File: src/rtl/countdown_preset_ctrl.sv
// rtl/countdown_preset_ctrl.sv - count-down preset entry, load strobe and end-of-count alarm
module countdown_preset_ctrl #(
    parameter int MAX_MIN      = 59,
    parameter int REPEAT_DELAY = 500,
    parameter int REPEAT_RATE  = 100,
    parameter int ALARM_TICKS  = 3000
) (
    input  logic       clk,
    input  logic       rst_n,
    input  logic       tick,
    input  logic       set_btn,
    input  logic       inc_btn,
    input  logic       dec_btn,
    input  logic       running,
    input  logic       dir,
    input  logic       at_zero,
    output logic [6:0] preset_min,
    output logic [5:0] preset_sec,
    output logic       load_pulse,
    output logic [1:0] edit_mode,
    output logic       alarm
);

    localparam int HOLD_MAX = (REPEAT_DELAY > REPEAT_RATE) ? REPEAT_DELAY : REPEAT_RATE;
    localparam int HOLD_W   = $clog2(HOLD_MAX + 1);
    localparam int ALARM_W  = $clog2(ALARM_TICKS + 1);

    localparam logic [6:0]         MAX_MIN_V   = 7'(MAX_MIN);
    localparam logic [5:0]         MAX_SEC_V   = 6'd59;
    localparam logic [HOLD_W-1:0]  DELAY_LAST  = HOLD_W'(REPEAT_DELAY - 1);
    localparam logic [HOLD_W-1:0]  RATE_LAST   = HOLD_W'(REPEAT_RATE - 1);
    localparam logic [ALARM_W-1:0] ALARM_LAST  = ALARM_W'(ALARM_TICKS - 1);

    typedef enum logic [1:0] {
        S_IDLE    = 2'd0,
        S_SET_MIN = 2'd1,
        S_SET_SEC = 2'd2,
        S_ALARM   = 2'd3
    } state_t;

    state_t             r_state;
    state_t             w_state_nxt;
    logic [6:0]         r_min;
    logic [6:0]         w_min_nxt;
    logic [5:0]         r_sec;
    logic [5:0]         w_sec_nxt;
    logic               r_load;
    logic               w_load_nxt;
    logic [1:0]         r_edit;
    logic [1:0]         w_edit_nxt;
    logic               r_alarm;
    logic               w_alarm_nxt;
    logic [ALARM_W-1:0] r_alarm_cnt;
    logic [ALARM_W-1:0] w_alarm_cnt_nxt;

    // Previous samples for rise detection
    logic r_set_q;
    logic r_inc_q;
    logic r_dec_q;
    logic r_zero_q;

    // Auto-repeat state shared by inc and dec (only one can be active at a time)
    logic [HOLD_W-1:0] r_hold_cnt;
    logic [HOLD_W-1:0] w_hold_nxt;
    logic              r_repeating;
    logic              w_rep_nxt;

    logic w_set_rise;
    logic w_inc_rise;
    logic w_dec_rise;
    logic w_zero_rise;
    logic w_any_rise;
    logic w_inc_only;
    logic w_dec_only;
    logic w_step;
    logic w_step_inc;
    logic w_step_dec;

    assign w_set_rise  = set_btn & ~r_set_q;
    assign w_inc_rise  = inc_btn & ~r_inc_q;
    assign w_dec_rise  = dec_btn & ~r_dec_q;
    assign w_zero_rise = at_zero & ~r_zero_q;
    assign w_any_rise  = w_set_rise | w_inc_rise | w_dec_rise;
    assign w_inc_only  = inc_btn & ~dec_btn;
    assign w_dec_only  = dec_btn & ~inc_btn;
    assign w_step_inc  = w_step & w_inc_only;
    assign w_step_dec  = w_step & w_dec_only;

    // Register button and at_zero samples for edge detection
    always_ff @(posedge clk or negedge rst_n) begin
        if (!rst_n) begin
            r_set_q  <= 1'b0;
            r_inc_q  <= 1'b0;
            r_dec_q  <= 1'b0;
            r_zero_q <= 1'b0;
        end else begin
            r_set_q  <= set_btn;
            r_inc_q  <= inc_btn;
            r_dec_q  <= dec_btn;
            r_zero_q <= at_zero;
        end
    end

    // Step generation: immediate step on rise, then delay and periodic repeat while held
    always_comb begin
        w_hold_nxt = r_hold_cnt;
        w_rep_nxt  = r_repeating;
        w_step     = 1'b0;
        if (!(w_inc_only || w_dec_only)) begin
            // Released, or both held together: no steps, restart the hold timing
            w_hold_nxt = '0;
            w_rep_nxt  = 1'b0;
        end else if ((w_inc_only && w_inc_rise) || (w_dec_only && w_dec_rise)) begin
            w_hold_nxt = '0;
            w_rep_nxt  = 1'b0;
            w_step     = 1'b1;
        end else if (tick) begin
            if (!r_repeating) begin
                if (r_hold_cnt >= DELAY_LAST) begin
                    w_step     = 1'b1;
                    w_rep_nxt  = 1'b1;
                    w_hold_nxt = '0;
                end else begin
                    w_hold_nxt = r_hold_cnt + 1'b1;
                end
            end else begin
                if (r_hold_cnt >= RATE_LAST) begin
                    w_step     = 1'b1;
                    w_hold_nxt = '0;
                end else begin
                    w_hold_nxt = r_hold_cnt + 1'b1;
                end
            end
        end
    end

    // Hold counter and repeat flag registers
    always_ff @(posedge clk or negedge rst_n) begin
        if (!rst_n) begin
            r_hold_cnt  <= '0;
            r_repeating <= 1'b0;
        end else begin
            r_hold_cnt  <= w_hold_nxt;
            r_repeating <= w_rep_nxt;
        end
    end

    // Next-state, preset stepping and registered-output decode
    always_comb begin
        w_state_nxt     = r_state;
        w_min_nxt       = r_min;
        w_sec_nxt       = r_sec;
        w_load_nxt      = 1'b0;
        w_alarm_cnt_nxt = r_alarm_cnt;
        w_edit_nxt      = 2'd0;
        w_alarm_nxt     = 1'b0;
        case (r_state)
            S_IDLE: begin
                if (w_zero_rise && running && !dir) begin
                    w_state_nxt     = S_ALARM;
                    w_alarm_cnt_nxt = '0;
                end else if (w_set_rise && !running) begin
                    w_state_nxt = S_SET_MIN;
                end
            end
            S_SET_MIN: begin
                if (running) begin
                    w_state_nxt = S_IDLE;
                end else if (w_set_rise) begin
                    w_state_nxt = S_SET_SEC;
                end else if (w_step_inc) begin
                    w_min_nxt = (r_min >= MAX_MIN_V) ? 7'd0 : r_min + 7'd1;
                end else if (w_step_dec) begin
                    w_min_nxt = (r_min == 7'd0 || r_min > MAX_MIN_V) ? MAX_MIN_V : r_min - 7'd1;
                end
            end
            S_SET_SEC: begin
                if (running) begin
                    w_state_nxt = S_IDLE;
                end else if (w_set_rise) begin
                    w_state_nxt = S_IDLE;
                    w_load_nxt  = 1'b1;
                end else if (w_step_inc) begin
                    w_sec_nxt = (r_sec >= MAX_SEC_V) ? 6'd0 : r_sec + 6'd1;
                end else if (w_step_dec) begin
                    w_sec_nxt = (r_sec == 6'd0 || r_sec > MAX_SEC_V) ? MAX_SEC_V : r_sec - 6'd1;
                end
            end
            S_ALARM: begin
                // Any button rise acknowledges and is swallowed here
                if (w_any_rise) begin
                    w_state_nxt = S_IDLE;
                end else if (tick) begin
                    if (r_alarm_cnt >= ALARM_LAST) begin
                        w_state_nxt = S_IDLE;
                    end else begin
                        w_alarm_cnt_nxt = r_alarm_cnt + 1'b1;
                    end
                end
            end
            default: begin
                w_state_nxt = S_IDLE;
            end
        endcase
        case (w_state_nxt)
            S_SET_MIN: w_edit_nxt = 2'd1;
            S_SET_SEC: w_edit_nxt = 2'd2;
            default:   w_edit_nxt = 2'd0;
        endcase
        w_alarm_nxt = (w_state_nxt == S_ALARM);
    end

    // State and registered outputs
    always_ff @(posedge clk or negedge rst_n) begin
        if (!rst_n) begin
            r_state     <= S_IDLE;
            r_min       <= 7'd1;
            r_sec       <= 6'd0;
            r_load      <= 1'b0;
            r_edit      <= 2'd0;
            r_alarm     <= 1'b0;
            r_alarm_cnt <= '0;
        end else begin
            r_state     <= w_state_nxt;
            r_min       <= w_min_nxt;
            r_sec       <= w_sec_nxt;
            r_load      <= w_load_nxt;
            r_edit      <= w_edit_nxt;
            r_alarm     <= w_alarm_nxt;
            r_alarm_cnt <= w_alarm_cnt_nxt;
        end
    end

    assign preset_min = r_min;
    assign preset_sec = r_sec;
    assign load_pulse = r_load;
    assign edit_mode  = r_edit;
    assign alarm      = r_alarm;

endmodule

File: config.mk
export PLATFORM = asap7
export DESIGN_NAME = countdown_preset_ctrl
export DESIGN_NICKNAME = d
export VERILOG_FILES = /design/src/rtl/countdown_preset_ctrl.sv
export SDC_FILE = /design/constraint.sdc
export NUM_CORES = 1
export LEC_CHECK = 0
export BUFFER_PORTS_ARGS = -buffer_cell BUFx2_ASAP7_75t_R
export CAP_MARGIN = 20
export CORE_UTILIZATION = 35
export CORNER = BC
export CTS_BUF_LIST = BUFx2_ASAP7_75t_R BUFx4_ASAP7_75t_R BUFx8_ASAP7_75t_R
export DETAILED_ROUTE_END_ITERATION = 8
export PLACE_DENSITY_LB_ADDON = 0.3
export SKIP_CTS_REPAIR_TIMING = 1
export SLEW_MARGIN = 20
export SYNTH_ARGS = -nofsm -noshare
export SYNTH_HDL_FRONTEND = slang
export SYNTH_SLANG_ARGS = --single-unit
File: constraint.sdc
# times in ps, capacitances in fF
create_clock -name clk -period 220 [get_ports clk]
set_input_delay 11 -clock clk [delete_from_list [all_inputs] [get_ports clk]]
set_output_delay 11 -clock clk [all_outputs]
set_load 3 [all_outputs]
Word-level counts from Yosys, hierarchy flattened. Cells that the tools add are included.

Bits in registers: 45. Bits of input ports: 9. Logic and storage cells: 117.

$add $sub $neg: 6. $lt $le $gt $ge: 7. Equal/unequal tests: 11. Muxes and demuxes: 43. Bitwise operators: 18. Reductions and logical operators: 19.

Operator list (number): 9-bit two-way mux (6); 12-bit two-way mux (4); 7-bit two-way mux (4); 6-bit two-way mux (4); 12-bit case mux with 2 select lines (1); 2-bit two-way mux (9); 1-bit two-way mux (13); 12-bit by 1-bit adder with 12-bit output, second input constant (1); 12-bit >= comparator, second input constant (1); 9-bit by 1-bit adder with 9-bit output, second input constant (1); 9-bit by 7-bit >= comparator with 1-bit output, second input constant (1); 9-bit >= comparator, second input constant (1); 1-bit bitwise AND (8); 2-bit equality test, second input constant (4); 2-bit inequality test, second input constant (4); 1-bit NOT (8); 2-bit case mux with 4 select lines (1); 4-bit AND reduction (2); 7-bit by 1-bit adder with 7-bit output, second input constant (1); 7-bit by 6-bit >= comparator with 1-bit output, second input constant (1); 7-bit by 6-bit > comparator with 1-bit output, second input constant (1); 7-bit logical NOT (1); 7-bit by 1-bit subtractor with 7-bit output, second input constant (1); 6-bit by 1-bit adder with 6-bit output, second input constant (1); 14 further kinds (25).

Logic depth before layout (Yosys ltp). Gate-level depths: netlist of the first run.

Word-level depth: 9. Depth in mapped cells: 8. Depth with buffers taken out: 6.

Worst setup path after synthesis of the first run. OpenSTA, ideal clock, no wires.

Path kind: register -> register. Start point: register r_hold_cnt[6]. End point: register r_sec[1] (netlist: preset_sec[1]). Arrival: 210.6 ps. Required time: 205.5 ps. Path slack: -5.2 ps. Stages on the path, launching flop included: 7. Path buffers: 0. Path through: DFFASRHQNx1 OR4x1 OR3x1 AOI21x1 OA21x2 AND5x1 OR4x2.

Longest elaborated chain between the ends: 9. Elaborated cells between the ends (all ways): 13.

Ends and longest elaborated chain: start: declaration (line 63) `logic [HOLD_W-1:0] r_hold_cnt;`; start signal: assignment (line 143) `r_hold_cnt <= w_hold_nxt;`; 9-bit >= comparator / 9-bit by 7-bit >= comparator with 1-bit output (equally long branches) (line 119, 127); 1-bit two-way mux (on tied branches) (line 119, 127); 1-bit two-way mux (*) (line 118) `if (!r_repeating) begin`; 1-bit two-way mux (*) (line 117) `end else if (tick) begin`; 1-bit two-way mux (*) (line 113) `end else if ((w_inc_only && w_inc_rise) || (w_dec_only && w_dec_rise)) begin`; 1-bit two-way mux (*) (line 109) `if (!(w_inc_only || w_dec_only)) begin`; 1-bit bitwise AND (on tied branches) (line 86, 87); 2-bit nonzero test (no source line); 4-bit AND reduction (no source line); end signal: assignment (line 226) `r_sec <= w_sec_nxt;`; end: declaration (line 45) `logic [5:0] r_sec;`.

Every way passes the cells marked *; elsewhere a longest branch is shown, timed or not. A chain may end at the register's enable or synchronous reset.

Final worst setup path of the first run. Same ends and word-level chain as after synthesis.

==> results.sh, run 1 <==
export IMPL_status="finished, final reports clean"
export IMPL_slew_violations=0
export IMPL_wl_um=858
export IMPL_r2r_end="preset_sec[1]$_DFFE_PN0P_"
export IMPL_setup_viol=0
export IMPL_max_clock_freq_ghz=4.63
export IMPL_crit_start="r_hold_cnt[6]$_DFFE_PN0P_"
export IMPL_portBuffers=24
export IMPL_grt_pass1_wl_um=1430
export IMPL_cts_buffers_inserted=5
export IMPL_r2r_setup_slack_ps=4
export IMPL_hold_violations=0
export IMPL_initial_utilization_pct=35.5
export IMPL_maxCapViolations=0
export IMPL_cp_data_required_time_ps=259
export IMPL_drt_pass1_iter_count=2
export IMPL_yosysWarnings=1
export IMPL_seq_power_share_pct=34.2
export IMPL_ys_flop_type="DFFASRHQNx1"
export IMPL_row_count=41
export IMPL_nNetsFinal=454
export IMPL_grtUsageTotal_pct=6.09
export IMPL_drtIter0Drc=59
export IMPL_hpwl_um=649
export IMPL_final_cell_mix="DFFASRHQNx1 (44), TIEHIx1 (44), BUFx3 (41)"
export IMPL_final_setup_skew_ps=4.00
export IMPL_min_period_ps=216
export IMPL_drive_gt1_share_pct=38.3
export IMPL_tightest_slew_ps=156
export IMPL_grt_pass1_vias=3217
export IMPL_crit_end="preset_sec[1]$_DFFE_PN0P_"
export IMPL_rsz0062_at_grt="yes"
export IMPL_clkLatencyLatePin_ps=44
export IMPL_p_sw_w=0.000456
export IMPL_cp_max_fo=7
export IMPL_critical_path_class="reg2reg"
export IMPL_vias_per_cell=6.51
export IMPL_yosysTopAreaCellShare_pct=38.2
export IMPL_worst_setup_path_end_kind="register"
export IMPL_fill_cells=629
export IMPL_combPwrFrac_pct=50.1
export IMPL_avgRoutedWirePerCell_um=1.63
export IMPL_postLayoutCoreUtil_pct=43.6
export IMPL_synthArstFlopShare_pct=100
export IMPL_clk_path_buf_depth=2
export IMPL_synth_area_leaders="DFFASRHQNx1 (38%), AND3x1 (6.0%), OA21x2 (4.7%), OR3x1 (4.6%), AND2x2 (4.0%)"
export IMPL_vias=3436
export IMPL_boundaryPins=26
export IMPL_clockRootBuffer="BUFx4"
export IMPL_busiest_layer="M2"
export IMPL_synthCells=333
export IMPL_path_clk_slew_ps=18
export IMPL_ir_drop_uv=10200
export IMPL_syn_to_final_growth_pct=23.0
export IMPL_cts_sinks=44
export IMPL_finalCritPeriodShare_pct=98.1
export IMPL_instances_no_fill=528
export IMPL_finalPower_w=0.00119
export IMPL_cp_arrival_ps=255
export IMPL_diodes=0
export IMPL_drc=0
export IMPL_relSlewSlack_pct=51.2
export IMPL_die_h_um=13.2
export IMPL_m3_usage_pct=13.0
export IMPL_power_frac_clock_pct=15.7
export IMPL_grt_max_degree=45
export IMPL_hold_class="in2reg"
export IMPL_internal_power_w=0.000729
export IMPL_grt_use_m4_pct=1.39
export IMPL_grt_overflow_total=0
export IMPL_cp_start_kind="register"
export IMPL_reg2reg_depth=7
export IMPL_synth_seq_cells=44
export IMPL_use_m2_pct=13.9
export IMPL_netlist_area_sq_um=43.7
export IMPL_fp_dieW_um=13.2
export IMPL_synth_avg_cell_area_sq_um=0.131
export IMPL_ant_nets=0
export IMPL_synth_cell_types=39
export IMPL_dpl_cell_count=504
export IMPL_power_density_nw_per_um2=22100
export IMPL_yosysTopAreaCell="DFFASRHQNx1"
export IMPL_htree_levels=2
export IMPL_timing_hold_ws_ps=1.04
export IMPL_synth_seq_area_share_pct=38.2
export IMPL_power_leakage_nw=31.2
export IMPL_swShare_pct=38.5
export IMPL_core_area_sq_um=123
export IMPL_die_area_sq_um=174
export IMPL_routabilityCongestion=0.511
export IMPL_rr_startpoint="r_hold_cnt[6]$_DFFE_PN0P_"
export IMPL_cts_tree="done"
## sequential cells by signal, indices dropped and copies added, names as in the netlist
signal and flops:
r_alarm_cnt 12, r_hold_cnt 9, preset_min 6, preset_sec 6
edit_mode 2, r_state 2, alarm 1, load_pulse 1
r_dec_q 1, r_inc_q 1, r_repeating 1, r_set_q 1
r_zero_q 1
## per-layer routing
layer	share of wire (%)	wire [um]
M3	51	441
M2	40	346
M7	0	0
M6	0	0
M5	1.6	14
M4	6.4	55
## layout make-up
cell class	instances	area [sq um]	share of cell area (%)
Clock buffer	8	0.831	1.55
Multi-Input combinational cell	231	23.8	44.3
Sequential cell	44	16.7	31.0
Tap cell	82	2.39	4.45
Timing Repair Buffer	78	6.28	11.7
Inverter	40	1.75	3.26
Tie cell	45	1.97	3.66
## through the flow
| step | TNS [ps] | setup WS [ps] | cell area, sq um |
|---|---|---|---|
| CTS | 0 | 0.0645 | 52.5 |
| finish | 0 | 4.24 | 53.7 |
| global placement | 0 | 5.82 | 51.7 |
| floorplan | -10.9 | -4.68 | 45.6 |
| detailed placement | 0 | 3.59 | 51.7 |
| global route | -6.62 | -2.73 | 53.7 |
## cells in the mapped netlist (all sizes together) (7+ instances only)
cell type   n
AO21       18
AOI21      10
AND4        7
AND3       30
OA21       20
OR3        24
OR4        12
BUF        16
DFFASRHQN  44
NAND2      14
INV        40
OR2        11
AND2       20
OA211      12
NOR2       16
## worst min-delay path by stage
stage                     startpoint                        end  slack, ps  depth (start not counted)
after global routing         inc_btn          r_inc_q$_DFF_PN0_        0.5                          3
after detailed placement     at_zero         r_zero_q$_DFF_PN0_         15                          1
after global placement       at_zero         r_zero_q$_DFF_PN0_         15                          1
after CTS                    at_zero         r_zero_q$_DFF_PN0_        -33                          1
after floorplan                rst_n  preset_min[0]$_DFFE_PN1P_        -15                          0
final                        inc_btn          r_inc_q$_DFF_PN0_          1                          3
## power groups by stage
stage / Sequential [W] / Combinational [W] / Clock (W)
2_1_floorplan: 0.000401 / 0.000471 / 0
3_3_place_gp: 0.000412 / 0.000586 / 0
3_5_place_dp: 0.000412 / 0.000589 / 0
4_1_cts: 0.000405 / 0.000590 / 0.000189
5_1_grt: 0.000411 / 0.000623 / 0.000197
6_report: 0.000405 / 0.000595 / 0.000186
## cell families after synthesis
family,count (synthesis),share of synthesized area [%]
compound gates,82,21.4
xor+xnor,9,3.30
other cells,2,0.200
simple gates,140,29.8
buf+inv,56,7.11
flops,44,38.2
## worst max-delay path, stage by stage, from the launching register on
cell         delay (ps)
DFFASRHQNx1          51
OR4x1                32
OR3x1                26
AOI21x1              20
BUFx3                20
OAI21x1              10
AO32x1               26
OR4x2                27
(Power assumes the default switching activity.)
==> run 2, diff against run 1 <==
--- a/config.mk
+++ b/config.mk
@@ -5,6 +5,8 @@
 export SDC_FILE = /design/constraint.sdc
 export NUM_CORES = 1
 export LEC_CHECK = 0
+export ABC_AREA = 1
+export ABC_CLOCK_PERIOD_IN_PS = 220
 export BUFFER_PORTS_ARGS = -buffer_cell BUFx2_ASAP7_75t_R
 export CAP_MARGIN = 20
 export CORE_UTILIZATION = 35
==> run 2 against run 1 <==
Compared with the run above: maximum frequency is 2.5% higher; cell count is 5.3% higher; area after synthesis is 6.6% higher; highest routed layer unchanged; power is 42% higher; first-iteration DRC count is 22% lower; register-to-register slack better by 5 ps; combinational power is 66% higher; clock power is 2% higher; non-clock buffer count is 18 lower; setup slack better by 5.2 ps; largest power group unchanged; die area is 5.6% higher; via count is 5.4% lower.
==> results.sh, run 2 <==
export IMPL_status="finished, final reports clean"
export IMPL_cts_tree="done"
export IMPL_power_density_nw_per_um2=30100
export IMPL_vias_per_cell=5.84
export IMPL_drt_pass1_iter_count=3
export IMPL_rsz0062_at_grt="no"
export IMPL_max_clock_freq_ghz=4.75
export IMPL_cp_start_kind="register"
export IMPL_min_period_ps=211
export IMPL_wl_um=815
export IMPL_clk_path_buf_depth=2
export IMPL_yosysTopAreaCell="DFFASRHQNx1"
export IMPL_die_area_sq_um=183
export IMPL_worstHoldStart="dir"
export IMPL_clkLatencyLatePin_ps=44
export IMPL_postLayoutCoreUtil_pct=42.9
export IMPL_initial_utilization_pct=35.7
export IMPL_maxCapViolations=0
export IMPL_finalCritPeriodShare_pct=95.7
export IMPL_drtIter0Drc=46
export IMPL_r2r_setup_slack_ps=9
export IMPL_setup_viol=0
export IMPL_hold_class="in2reg"
export IMPL_critPathMaxStageDelay_ps=54
export IMPL_die_h_um=13.5
export IMPL_cts_sinks=44
export IMPL_critical_path_class="reg2reg"
export IMPL_slowest_stage="DFFASRHQNx1"
export IMPL_synth_seq_cells=44
export IMPL_finalSetupTns_ps=0
export IMPL_yosysWarnings=1
export IMPL_hpwl_um=632
export IMPL_syn_to_final_growth_pct=20.0
export IMPL_whs_endpoint="r_state[1]$_DFF_PN0_"
export IMPL_cp_data_required_time_ps=250
export IMPL_row_count=42
export IMPL_reg2reg_depth=9
export IMPL_worst_setup_path_end_kind="register"
export IMPL_rr_startpoint="r_hold_cnt[8]$_DFFE_PN0P_"
export IMPL_avgRoutedWirePerCell_um=1.47
export IMPL_final_cell_mix="INVx1 (56), NAND2x1 (50), DFFASRHQNx1 (44), TIEHIx1 (44), BUFx2 (44)"
export IMPL_power_leakage_nw=28.3
export IMPL_portBuffers=24
export IMPL_core_area_sq_um=130
export IMPL_yosysTopAreaCellShare_pct=35.8
export IMPL_drive_gt1_share_pct=26.7
export IMPL_grt_overflow_total=0
export IMPL_grt_max_degree=26
export IMPL_yosysMostFrequentCell="INVx1"
export IMPL_min_path_cells=5
export IMPL_synth_commonest_cells="INVx1 (56), NAND2x1 (50), DFFASRHQNx1 (44), NOR2x1 (43)"
export IMPL_regMostFlops="r_alarm_cnt"
export IMPL_final_setup_skew_ps=3.10
export IMPL_ys_flop_type="DFFASRHQNx1"
export IMPL_grt_pass1_wl_um=1340
export IMPL_path_clk_slew_ps=21
export IMPL_relSlewSlack_pct=74.7
export IMPL_final_common_cell="INVx1"
export IMPL_cp_arrival_ps=241
export IMPL_synth_cell_types=30
export IMPL_synth_area_leaders="DFFASRHQNx1 (36%), NAND2x1 (9.4%), NOR2x1 (8.1%), AOI21x1 (7.5%), OAI21x1 (7.5%)"
export IMPL_reg_top3="r_alarm_cnt x12, r_hold_cnt x9"
export IMPL_grt_pass1_vias=2988
export IMPL_cp_max_fo=7
export IMPL_grtUsageTotal_pct=5.55
export IMPL_cpMostUsedCell="NOR2x1"
export IMPL_cts_buffers_inserted=5
export IMPL_design_area_sq_um=55.9
export IMPL_ant_nets=0
export IMPL_tightest_slew_ps=81.0
export IMPL_fp_dieW_um=13.5
export IMPL_synthArstFlopShare_pct=100
export IMPL_largest_reg_flops=12
export IMPL_path_cells="NOR2x1 > NAND3x1 > OAI21x1 > NAND3x2 > AOI21x1 > BUFx3 > NOR2x1 > NOR2x1 > AOI21x1"
export IMPL_synth_avg_cell_area_sq_um=0.127
export IMPL_boundaryPins=26
export IMPL_synth_seq_area_share_pct=35.8
export IMPL_vias=3249
export IMPL_r2r_end="preset_min[3]$_DFFE_PN0P_"
export IMPL_diodes=0
export IMPL_nNetsFinal=480
export IMPL_drc=0
export IMPL_netlist_area_sq_um=46.6
export IMPL_clockRootBuffer="BUFx4"
export IMPL_ir_drop_uv=6280
export IMPL_synthCells=367
export IMPL_routabilityCongestion=0.533
export IMPL_placed_area_sq_um=53.6
export IMPL_htree_levels=2
export IMPL_slew_violations=0
export IMPL_hold_violations=0
-- run 2: changes by cell type after synthesis, sizes merged, moves of 9 or more --
cell   delta
INV      +18
OR3      -23
BUF      -10
OA21     -10
OAI21    +24
NAND2    +38
OR2      -10
XOR2     +11
OA211     -9
NOR2     +29
AND3     -11
AOI21    +20
-- run 2: layer usage --
metal | global-route usage (%) | wire, um
M3 | 11.1 | 410
M5 | 1.22 | 14
M7 | 0 | 0
M4 | 1.52 | 50
M2 | 13.2 | 340
M6 | 0 | 0
-- run 2: worst max-delay path, delay by kind of cell (launching register included) --
family	cells	cell delay [ps]
AND/OR/NAND/NOR	5	70
flip-flops	1	54
AO/OA/AOI/OAI	3	45
buffers and inverters	1	27
-- run 2: worst max path at each step --
stage	slack, ps	endpoint	startpoint
after detailed placement	12	preset_min[4]$_DFFE_PN0P_	r_hold_cnt[4]$_DFFE_PN0P_
after floorplan	8	preset_min[3]$_DFFE_PN0P_	r_hold_cnt[6]$_DFFE_PN0P_
after global routing	0.3	preset_min[3]$_DFFE_PN0P_	r_hold_cnt[8]$_DFFE_PN0P_
after global placement	14	preset_min[4]$_DFFE_PN0P_	r_hold_cnt[4]$_DFFE_PN0P_
after CTS	8	preset_min[5]$_DFFE_PN0P_	r_hold_cnt[4]$_DFFE_PN0P_
final	9	preset_min[3]$_DFFE_PN0P_	r_hold_cnt[8]$_DFFE_PN0P_
-- run 2: cell families (layout without fill, tap and decap cells) --
| family | after synthesis | after routing | share of synthesized area [%] |
|---|---|---|---|
| AOI/OAI and AO/OA | 88 | 88 | 21.0 |
| other | 2 | 45 | 0.188 |
| and+or+nand+nor | 154 | 154 | 31.1 |
| DFF | 44 | 44 | 35.8 |
| buffers and inverters | 64 | 126 | 6.70 |
| xor gates and xnor gates | 15 | 15 | 5.16 |
-- run 2: metrics by stage --
stage	total power [W]	hold slack (ps)	instances	worst slack (ps)
after floorplan	0.00132	-14.8	410	8.03
after global placement	0.00149	13.3	528	14.4
after detailed placement	0.00150	13.5	528	12.2
after CTS	0.00168	-35.8	536	8.33
after global routing	0.00175	0.239	556	0.315
final	0.00168	0.787	556	9.43
-- run 2: layout make-up --
cell class / instances / area (sq um)
Multi-Input combinational cell: 257 / 26.7
Inverter: 58 / 2.57
Fill cell: 676 / 74.5
Timing Repair Buffer: 60 / 4.67
Tap cell: 84 / 2.45
Sequential cell: 44 / 16.7
Tie cell: 45 / 1.97
Clock buffer: 6 / 0.685
Clock inverter: 2 / 0.175
-- run 2: power breakdown --
part           internal, W  switching [W]  leakage [nW]
logic             0.000440       0.000549          22.9
clock network    0.0000814       0.000109         0.663
registers         0.000393       0.000109          4.79
==> run 3, diff against run 2 <==
--- a/config.mk
+++ b/config.mk
@@ -13,6 +13,7 @@
 export CORNER = BC
 export CTS_BUF_LIST = BUFx2_ASAP7_75t_R BUFx4_ASAP7_75t_R BUFx8_ASAP7_75t_R
 export DETAILED_ROUTE_END_ITERATION = 8
+export MAX_ROUTING_LAYER = M5
 export PLACE_DENSITY_LB_ADDON = 0.3
 export SKIP_CTS_REPAIR_TIMING = 1
 export SLEW_MARGIN = 20
==> run 3 against run 2 <==
Compared with the run above: clock-buffer cell count fell by 1; design area is 0.23% higher; setup slack lost 0.86 ps; via count rose by 0.92%; non-clock buffer count rose by 3; clock skew about the same; cell count up 0.54%; largest cell class unchanged; largest power group unchanged.
==> results.sh, run 3 (synthesized netlist as in run 2, its figures left out) <==
export IMPL_status="finished, final reports clean"
export IMPL_rsz0062_at_grt="no"
export IMPL_relSlewSlack_pct=74.1
export IMPL_vias_per_cell=5.87
export IMPL_syn_to_final_growth_pct=20.2
export IMPL_drc=0
export IMPL_r2r_end="preset_min[3]$_DFFE_PN0P_"
export IMPL_slew_violations=0
export IMPL_initial_utilization_pct=35.7
export IMPL_critical_path_class="reg2reg"
export IMPL_cp_start_kind="register"
export IMPL_hold_class="in2reg"
export IMPL_power_leakage_nw=28.7
export IMPL_regMostFlops="r_alarm_cnt"
export IMPL_max_clock_freq_ghz=4.73
export IMPL_finalSetupTns_ps=0
export IMPL_avgRoutedWirePerCell_um=1.44
export IMPL_clk_path_buf_depth=2
export IMPL_worstHoldStart="at_zero"
export IMPL_worst_setup_path_end_kind="register"
export IMPL_cp_max_fo=7
export IMPL_row_count=42
export IMPL_clkLatencyLatePin_ps=44
export IMPL_portBuffers=24
export IMPL_grt_max_degree=26
export IMPL_largest_reg_flops=12
export IMPL_grtUsageTotal_pct=7.19
export IMPL_rr_startpoint="r_hold_cnt[4]$_DFFE_PN0P_"
export IMPL_grt_pass1_vias=2990
export IMPL_finalCritPeriodShare_pct=96.1
export IMPL_drtIter0Drc=47
export IMPL_diodes=0
export IMPL_r2r_setup_slack_ps=9
export IMPL_cts_tree="done"
export IMPL_boundaryPins=26
export IMPL_reg2reg_depth=9
export IMPL_fp_dieW_um=13.5
export IMPL_grt_overflow_total=0
export IMPL_crit_end="preset_min[3]$_DFFE_PN0P_"
export IMPL_clockRootBuffer="BUFx4"
export IMPL_vias=3279
export IMPL_cp_data_required_time_ps=250
export IMPL_tightest_slew_ps=82.7
export IMPL_final_common_cell="INVx1"
export IMPL_core_area_sq_um=130
export IMPL_nNetsFinal=483
export IMPL_ir_drop_uv=5270
export IMPL_min_period_ps=211
export IMPL_maxCapViolations=0
export IMPL_die_h_um=13.5
export IMPL_reg_top3="r_alarm_cnt x12, r_hold_cnt x9"
export IMPL_cp_arrival_ps=241
export IMPL_die_area_sq_um=183
export IMPL_timing_hold_ws_ps=0.964
export IMPL_cts_sinks=44
export IMPL_fill_cells=686
export IMPL_htree_levels=2
export IMPL_ant_nets=0
export IMPL_routabilityCongestion=0.573
export IMPL_final_setup_skew_ps=3.07
export IMPL_hold_violations=0
export IMPL_grt_pass1_wl_um=1340
export IMPL_setup_viol=0
export IMPL_power_density_nw_per_um2=29700
export IMPL_crit_start="r_hold_cnt[4]$_DFFE_PN0P_"
export IMPL_hpwl_um=620
export IMPL_cts_buffers_inserted=5
export IMPL_final_cell_mix="INVx1 (56), NAND2x1 (50), DFFASRHQNx1 (44), TIEHIx1 (44), BUFx2 (44)"
export IMPL_path_clk_slew_ps=21
export IMPL_wl_um=807
export IMPL_drt_pass1_iter_count=3
export IMPL_drive_gt1_share_pct=27.2
[run 3: worst max-delay path, stage by stage, from the launching register on]
cell and delay, ps:
DFFASRHQNx1 52, NOR2x1 19, NAND3x1 16, OAI21x1 16, NAND3x2 16, AOI21x1 20, BUFx3 27, NOR2x1 11
NOR2x1 9, AOI21x1 10
[run 3: worst min-delay path by stage]
stage	endpoint	slack [ps]	cells after the start
CTS	r_zero_q$_DFF_PN0_	-36	1
detailed placement	r_zero_q$_DFF_PN0_	14	1
finish	r_zero_q$_DFF_PN0_	1	4
global placement	r_set_q$_DFF_PN0_	13	1
floorplan	preset_min[0]$_DFFE_PN1P_	-15	0
global route	r_set_q$_DFF_PN0_	-0.02	4
[run 3: where the power goes]
part           leakage (nW)  switching, W  internal, W
logic                  23.4      0.000549     0.000440
clock network         0.527      0.000108    0.0000617
registers              4.79      0.000109     0.000393
total                  28.7      0.000767     0.000895
[run 3: routing by layer]
| layer | vias to the layer above | global-route usage, % | routed length (um) |
|---|---|---|---|
| M7 | - | - | 0 |
| M6 | 0 | - | 0 |
| M5 | 0 | 1.32 | 16 |
| M4 | 17 | 1.32 | 47 |
| M3 | 92 | 11.0 | 403 |
| M2 | 1835 | 13.2 | 340 |
| M1 | 1335 | - | - |
[run 3: stage by stage]
stage | cell area, sq um | cells | total power, W | worst slack, ps | util [%]
after floorplan | 48.5 | 410 | 0.00132 | 8.03 | -
after global placement | 53.6 | 528 | 0.00149 | 14.3 | 41.1
after detailed placement | 53.6 | 528 | 0.00149 | 11.0 | 41.1
after CTS | 54.3 | 536 | 0.00167 | 7.54 | 41.6
after global routing | 56.0 | 559 | 0.00173 | 0.678 | 43.0
final | 56.0 | 559 | 0.00166 | 8.57 | 43.0
[run 3: cell type report]
| cell class | count | area, sq um | share of cell area [%] |
|---|---|---|---|
| multi-input combinational | 257 | 26.7 | 47.7 |
| sequential | 44 | 16.7 | 29.8 |
| timing repair buffer | 63 | 4.93 | 8.80 |
| inverter | 58 | 2.57 | 4.58 |
| tap | 84 | 2.45 | 4.37 |
| tie | 45 | 1.97 | 3.51 |
| clock buffer | 5 | 0.510 | 0.911 |
| clock inverter | 3 | 0.219 | 0.390 |
